### src/rtl/obi_bus_arbiter.sv
// Two-host (instruction/data) to one-device OBI arbiter with round-robin grant,
// grant-wait lock, and an in-order source-ID FIFO that routes device responses.
module obi_bus_arbiter #(
    parameter int MaxOutstanding = 2
) (
    input  logic        clock,
    input  logic        reset,

    input  logic        instr_req_i,
    input  logic [31:0] instr_addr_i,
    output logic        instr_gnt_o,
    output logic        instr_rvalid_o,
    output logic [31:0] instr_rdata_o,
    output logic        instr_err_o,

    input  logic        data_req_i,
    input  logic        data_we_i,
    input  logic [3:0]  data_be_i,
    input  logic [31:0] data_addr_i,
    input  logic [31:0] data_wdata_i,
    output logic        data_gnt_o,
    output logic        data_rvalid_o,
    output logic [31:0] data_rdata_o,
    output logic        data_err_o,

    output logic        dev_req_o,
    output logic        dev_we_o,
    output logic [3:0]  dev_be_o,
    output logic [31:0] dev_addr_o,
    output logic [31:0] dev_wdata_o,
    input  logic        dev_gnt_i,
    input  logic        dev_rvalid_i,
    input  logic [31:0] dev_rdata_i,
    input  logic        dev_err_i,

    output logic [2:0]  outstanding_o,
    output logic        protocol_err_o
);

    logic [MaxOutstanding-1:0] r_fifo;
    logic [MaxOutstanding-1:0] w_fifo_next;
    logic [2:0]                r_count;
    logic                      r_rr_next;
    logic                      r_lock_valid;
    logic                      r_lock_src;
    logic                      r_protocol_err;

    logic       w_sel_data;
    logic       w_sel_req;
    logic       w_has_slot;
    logic       w_push;
    logic       w_pop;
    logic       w_head;
    logic [2:0] w_wr_idx;

    // Source selection: a pending (ungranted) request keeps its source locked.
    always_comb begin
        w_sel_data = r_rr_next;
        if (r_lock_valid) begin
            w_sel_data = r_lock_src;
        end else if (data_req_i && !instr_req_i) begin
            w_sel_data = 1'b1;
        end else if (instr_req_i && !data_req_i) begin
            w_sel_data = 1'b0;
        end
    end

    assign w_sel_req  = w_sel_data ? data_req_i : instr_req_i;
    assign w_has_slot = (r_count < 3'(MaxOutstanding));

    assign dev_req_o   = w_sel_req && w_has_slot;
    assign dev_we_o    = w_sel_data ? data_we_i    : 1'b0;
    assign dev_be_o    = w_sel_data ? data_be_i    : 4'hF;
    assign dev_addr_o  = w_sel_data ? data_addr_i  : instr_addr_i;
    assign dev_wdata_o = w_sel_data ? data_wdata_i : 32'h0;

    assign w_push = dev_req_o && dev_gnt_i;
    assign w_pop  = dev_rvalid_i && (r_count != 3'd0);
    assign w_head = r_fifo[0];

    assign instr_gnt_o = w_push && !w_sel_data;
    assign data_gnt_o  = w_push &&  w_sel_data;

    assign instr_rvalid_o = w_pop && !w_head;
    assign data_rvalid_o  = w_pop &&  w_head;
    assign instr_rdata_o  = dev_rdata_i;
    assign data_rdata_o   = dev_rdata_i;
    assign instr_err_o    = dev_err_i && instr_rvalid_o;
    assign data_err_o     = dev_err_i && data_rvalid_o;

    assign outstanding_o  = r_count;
    assign protocol_err_o = r_protocol_err;

    // Head lives at index 0; a pop shifts down, and the push lands after the
    // surviving entries so a simultaneous push/pop on one entry becomes the head.
    assign w_wr_idx = r_count - {2'b00, w_pop};

    generate
        for (genvar gi = 0; gi < MaxOutstanding; gi++) begin : g_fifo
            logic w_shift_in;
            if (gi + 1 < MaxOutstanding) begin : g_mid
                assign w_shift_in = r_fifo[gi+1];
            end else begin : g_last
                assign w_shift_in = 1'b0;
            end
            assign w_fifo_next[gi] = (w_push && (w_wr_idx == 3'(gi))) ? w_sel_data :
                                     w_pop                             ? w_shift_in :
                                                                         r_fifo[gi];
        end
    endgenerate

    always_ff @(posedge clock) begin
        if (reset) begin
            r_fifo         <= '0;
            r_count        <= 3'd0;
            r_rr_next      <= 1'b1;
            r_lock_valid   <= 1'b0;
            r_lock_src     <= 1'b0;
            r_protocol_err <= 1'b0;
        end else begin
            r_fifo  <= w_fifo_next;
            r_count <= r_count + {2'b00, w_push} - {2'b00, w_pop};
            if (w_push) begin
                r_rr_next    <= ~w_sel_data;
                r_lock_valid <= 1'b0;
            end else if (dev_req_o) begin
                r_lock_valid <= 1'b1;
                r_lock_src   <= w_sel_data;
            end
            if (dev_rvalid_i && (r_count == 3'd0)) begin
                r_protocol_err <= 1'b1;
            end
        end
    end

endmodule

### config.mk
export PLATFORM = ihp-sg13g2
export DESIGN_NAME = obi_bus_arbiter
export DESIGN_NICKNAME = d
export VERILOG_FILES = /design/src/rtl/obi_bus_arbiter.sv
export SDC_FILE = /design/constraint.sdc
export NUM_CORES = 1
export LEC_CHECK = 0
export ABC_AREA = 1
export BUFFER_PORTS_ARGS = -buffer_cell sg13g2_buf_2
export CAP_MARGIN = 10
export CORE_MARGIN = 35
export CORE_UTILIZATION = 27
export CTS_CLUSTER_DIAMETER = 80
export CTS_CLUSTER_SIZE = 7
export DETAILED_ROUTE_END_ITERATION = 6
export HOLD_SLACK_MARGIN = 0.1
export PLACE_DENSITY = 0.79
export SYNTH_ARGS = -nofsm -noshare
export SYNTH_HDL_FRONTEND = slang
export SYNTH_SLANG_ARGS = --single-unit
### constraint.sdc
create_clock -name clock -period 1.15 [get_ports clock]
set_input_delay 0.1725 -clock clock [delete_from_list [all_inputs] [get_ports clock]]
set_output_delay 0.1725 -clock clock [all_outputs]
set_load 0.03 [all_outputs]
==> run metrics <==
Slew Limit Fails 0; worst r2r src r_rr_next; post-synthesis sequential area ratio 17.7%; Fin. Hold Viols 0; Initial Util 28.6%; arrival time worst endpoint 1.11 ns; most frequent CP cell nand2_2; fin crit period 1.28 ns; delay-heaviest family, CP buffers and inverters; Mapped Area 0.00249 mm^2; Placed Area 0.00404 mm^2; Routed Antenna Nets 0; setup TNS -5.39 ns; Setup Viol. Count Final 74; Tot Pwr 0.00504 W; status complete, but fails checks; max-cap violation count 0; NumNets Final 534; GR Layer Usage Metal3 12.3%; hold path start reset; Detailed Route Iter0 Violations 135; failing checks negative setup slack; GRT Metal4 Usage 0.204%; Max-slew headroom 93.7%; TAP cells 0; Max Clock Skew 0.00364 ns; largest net degree at the start of global routing 9; CP Capture Point dev_addr_o[20]; Clock Latency Late Sink 0.17 ns; crit path max-delay cell type dfrbpq_2; post-DR wirelength/cell 38.9 um; RSZ-0062 raised after global routing true; cell area after layout 0.00508 mm^2; Die W 166 um; CP Max Fanout 8; Levels on crit path 9; via count 2001; Synth Warn # 1; reg2reg setup slack -0.07 ns; post-synth cell types 22; crit share post-route 111%; number of synthesized register bits 9; initial antenna violation count 0; Num CTS Buffers 3; worst reg2reg path depth 13; slew at the pin closest to its max-slew limit 0.159 ns; CTS Hold Bufs 0; DRT Pass-1 Iters 4; core area 0.00871 mm^2; Critical Path Start r_rr_next; CP max stage delay 0.19 ns; Reg2Reg Capture Point outstanding_o[0]; DP Worst Slack -0.468 ns; Remaining DRCs 0; fmax 0.781 GHz; Clock Tree Root buf_4; synthesized area per cell 11.1 um^2; critical path required time 0.98 ns; GRT Total Usage 6.55%; Setup crit start kind flop; WL final 15300 um; I/O Pins 284; CTS clk-pin slew, worst paths 0.04 ns; CTS tree done; hold crit path type input port to flop; share of cells above drive strength 1 66.2%; CP endpoint kind primary output; pins over their fanout limit 0; crit path cell chain nand2_1 -> nand2_2 -> nand2_2 -> nand2_2 -> buf_8 -> buf_16 -> buf_16 -> mux2_2 -> buf_8; largest buffer count on any clock path 2; CP Class flop to primary output; GP Congestion 0.636; Rows 24; Top Usage Layer GRT Metal2; CP Buf/Inv Count 4; global routing Metal2 resource utilization 13.8%; die area 0.0276 mm^2; Die Ht 166 um; H-tree depth 1; # clock sinks 9; Area Growth Syn to Fin 103%; hold slack 0.173 ns; Peak VDD IR 7890 uV; Power Dens Cells 994 mW/mm^2; vias per cell 5.09; number of global-route vias before repair 1980; LEAKAGE 289 nW; first-pass GRT wire length 18900 um; port buffer count 187; GRT overflow 0; number of diodes 0; Final Worst Setup Slack -0.131 ns; post-DP HPWL 12700 um; synthesized instance count 224
[power breakdown]
group / internal, W / switching [W] / total (W)
logic: 0.00219 / 0.00206 / 0.00425
clock network: 0.0000982 / 0.0000730 / 0.000171
registers: 0.000571 / 0.0000528 / 0.000624
total: 0.00286 / 0.00219 / 0.00504
[routing by layer]
| metal | vias up | routed length, um | share of wire [%] |
|---|---|---|---|
| Metal1 | 986 | - | - |
| Metal2 | 940 | 7240 | 47 |
| Metal3 | 75 | 7760 | 51 |
| Metal4 | 0 | 284 | 1.9 |
| Metal5 | - | 0 | 0 |
[per-stage QoR]
step / utilization, % / cells
global route: 58.3 / 393
detailed placement: 46.4 / 381
global placement: 46.2 / 379
finish: 58.3 / 393
CTS: 51.9 / 390
floorplan: - / 232
[flip-flops by register name, indices dropped and copies added, names as in the netlist]
signal	cells
outstanding_o	3
protocol_err_o	1
r_fifo	2
r_lock_src	1
r_lock_valid	1
r_rr_next	1
[layout by cell type, fill, tap and decap left out, types with 4 or more instances in the layout]
cell type  instances
inv_1             11
nand2_1            7
nand2b_1           4
nor3_2             4
dfrbpq_1           5
a21oi_1            8
nor2_1             7
buf_2            144
nand3_1            7
nor2_2             6
buf_8             42
tiehi              9
dfrbpq_2           4
mux2_1            30
nor2b_2           17
nand2_2           10
buf_1             20
buf_4             22
nor2b_1           18
[worst min-delay path by stage]
stage,endpoint,slack (ns),cells past startpoint
after floorplan,protocol_err_o,0.23,1
after global placement,protocol_err_o,0.28,2
after detailed placement,protocol_err_o,0.29,2
after CTS,protocol_err_o,0.16,2
after global routing,protocol_err_o,0.17,2
final,protocol_err_o,0.17,2
[layout make-up]
class / instances / area, um^2
fillers: 459 / 3630
flip-flops and latches: 9 / 448
clock buffers: 3 / 43.5
tie cells: 9 / 65.3
multi-input cells: 129 / 1570
inverters: 14 / 87.1
repair buffers: 228 / 2850
clock inverters: 1 / 5.44
[cell usage after synthesis]
cell / instances / area share, %
buf_1: 69 / 20
nor2b_1: 33 / 12
mux2_1: 32 / 23
nand2_1: 14 / 4.1
inv_1: 12 / 2.6
nor2_1: 10 / 2.9
a21oi_1: 9 / 3.3
dfrbpq_1: 9 / 18
nand3_1: 7 / 2.5
nor3_1: 6 / 2.2
nand2b_1: 4 / 1.5
nand2_2: 3 / 1.3
nor2_2: 3 / 1.3
o21ai_1: 3 / 1.1
buf_2: 2 / 0.73
nor2b_2: 2 / 1.0
a21oi_2: 1 / 0.58
and2_1: 1 / 0.36
and3_1: 1 / 0.51
inv_2: 1 / 0.29
inv_4: 1 / 0.44
tiehi: 1 / 0.29
[worst reg2reg max path, stage by stage (launching register included)]
cell	delay [ns]
dfrbpq_2	0.19
nand2_1	0.05
nand2_2	0.05
nand2_2	0.04
buf_1	0.08
nand3_1	0.07
nand2_1	0.05
nand3_1	0.11
buf_8	0.11
buf_8	0.08
nand2_2	0.06
nand2_2	0.07
nand2_2	0.05
and3_1	0.12
[logic make-up (layout without fill, tap and decap cells)]
logic type	after synthesis	in the layout	share of synthesized area (%)
AOI/OAI and AO/OA	13	13	4.95
and+or+nand+nor	84	84	29.7
buffers and inverters	85	246	24.1
other	1	9	0.291
muxes	32	32	23.3
DFF	9	9	17.7
[timing repair]
action | in CTS | in global routing
pin swaps | 1 | 4
setup endpoints to repair | 73 | 82
setup buffers | 6 | 3
gates resized for setup | 64 | 83
cloned | 0 | 0
(Power assumes the default switching activity.)
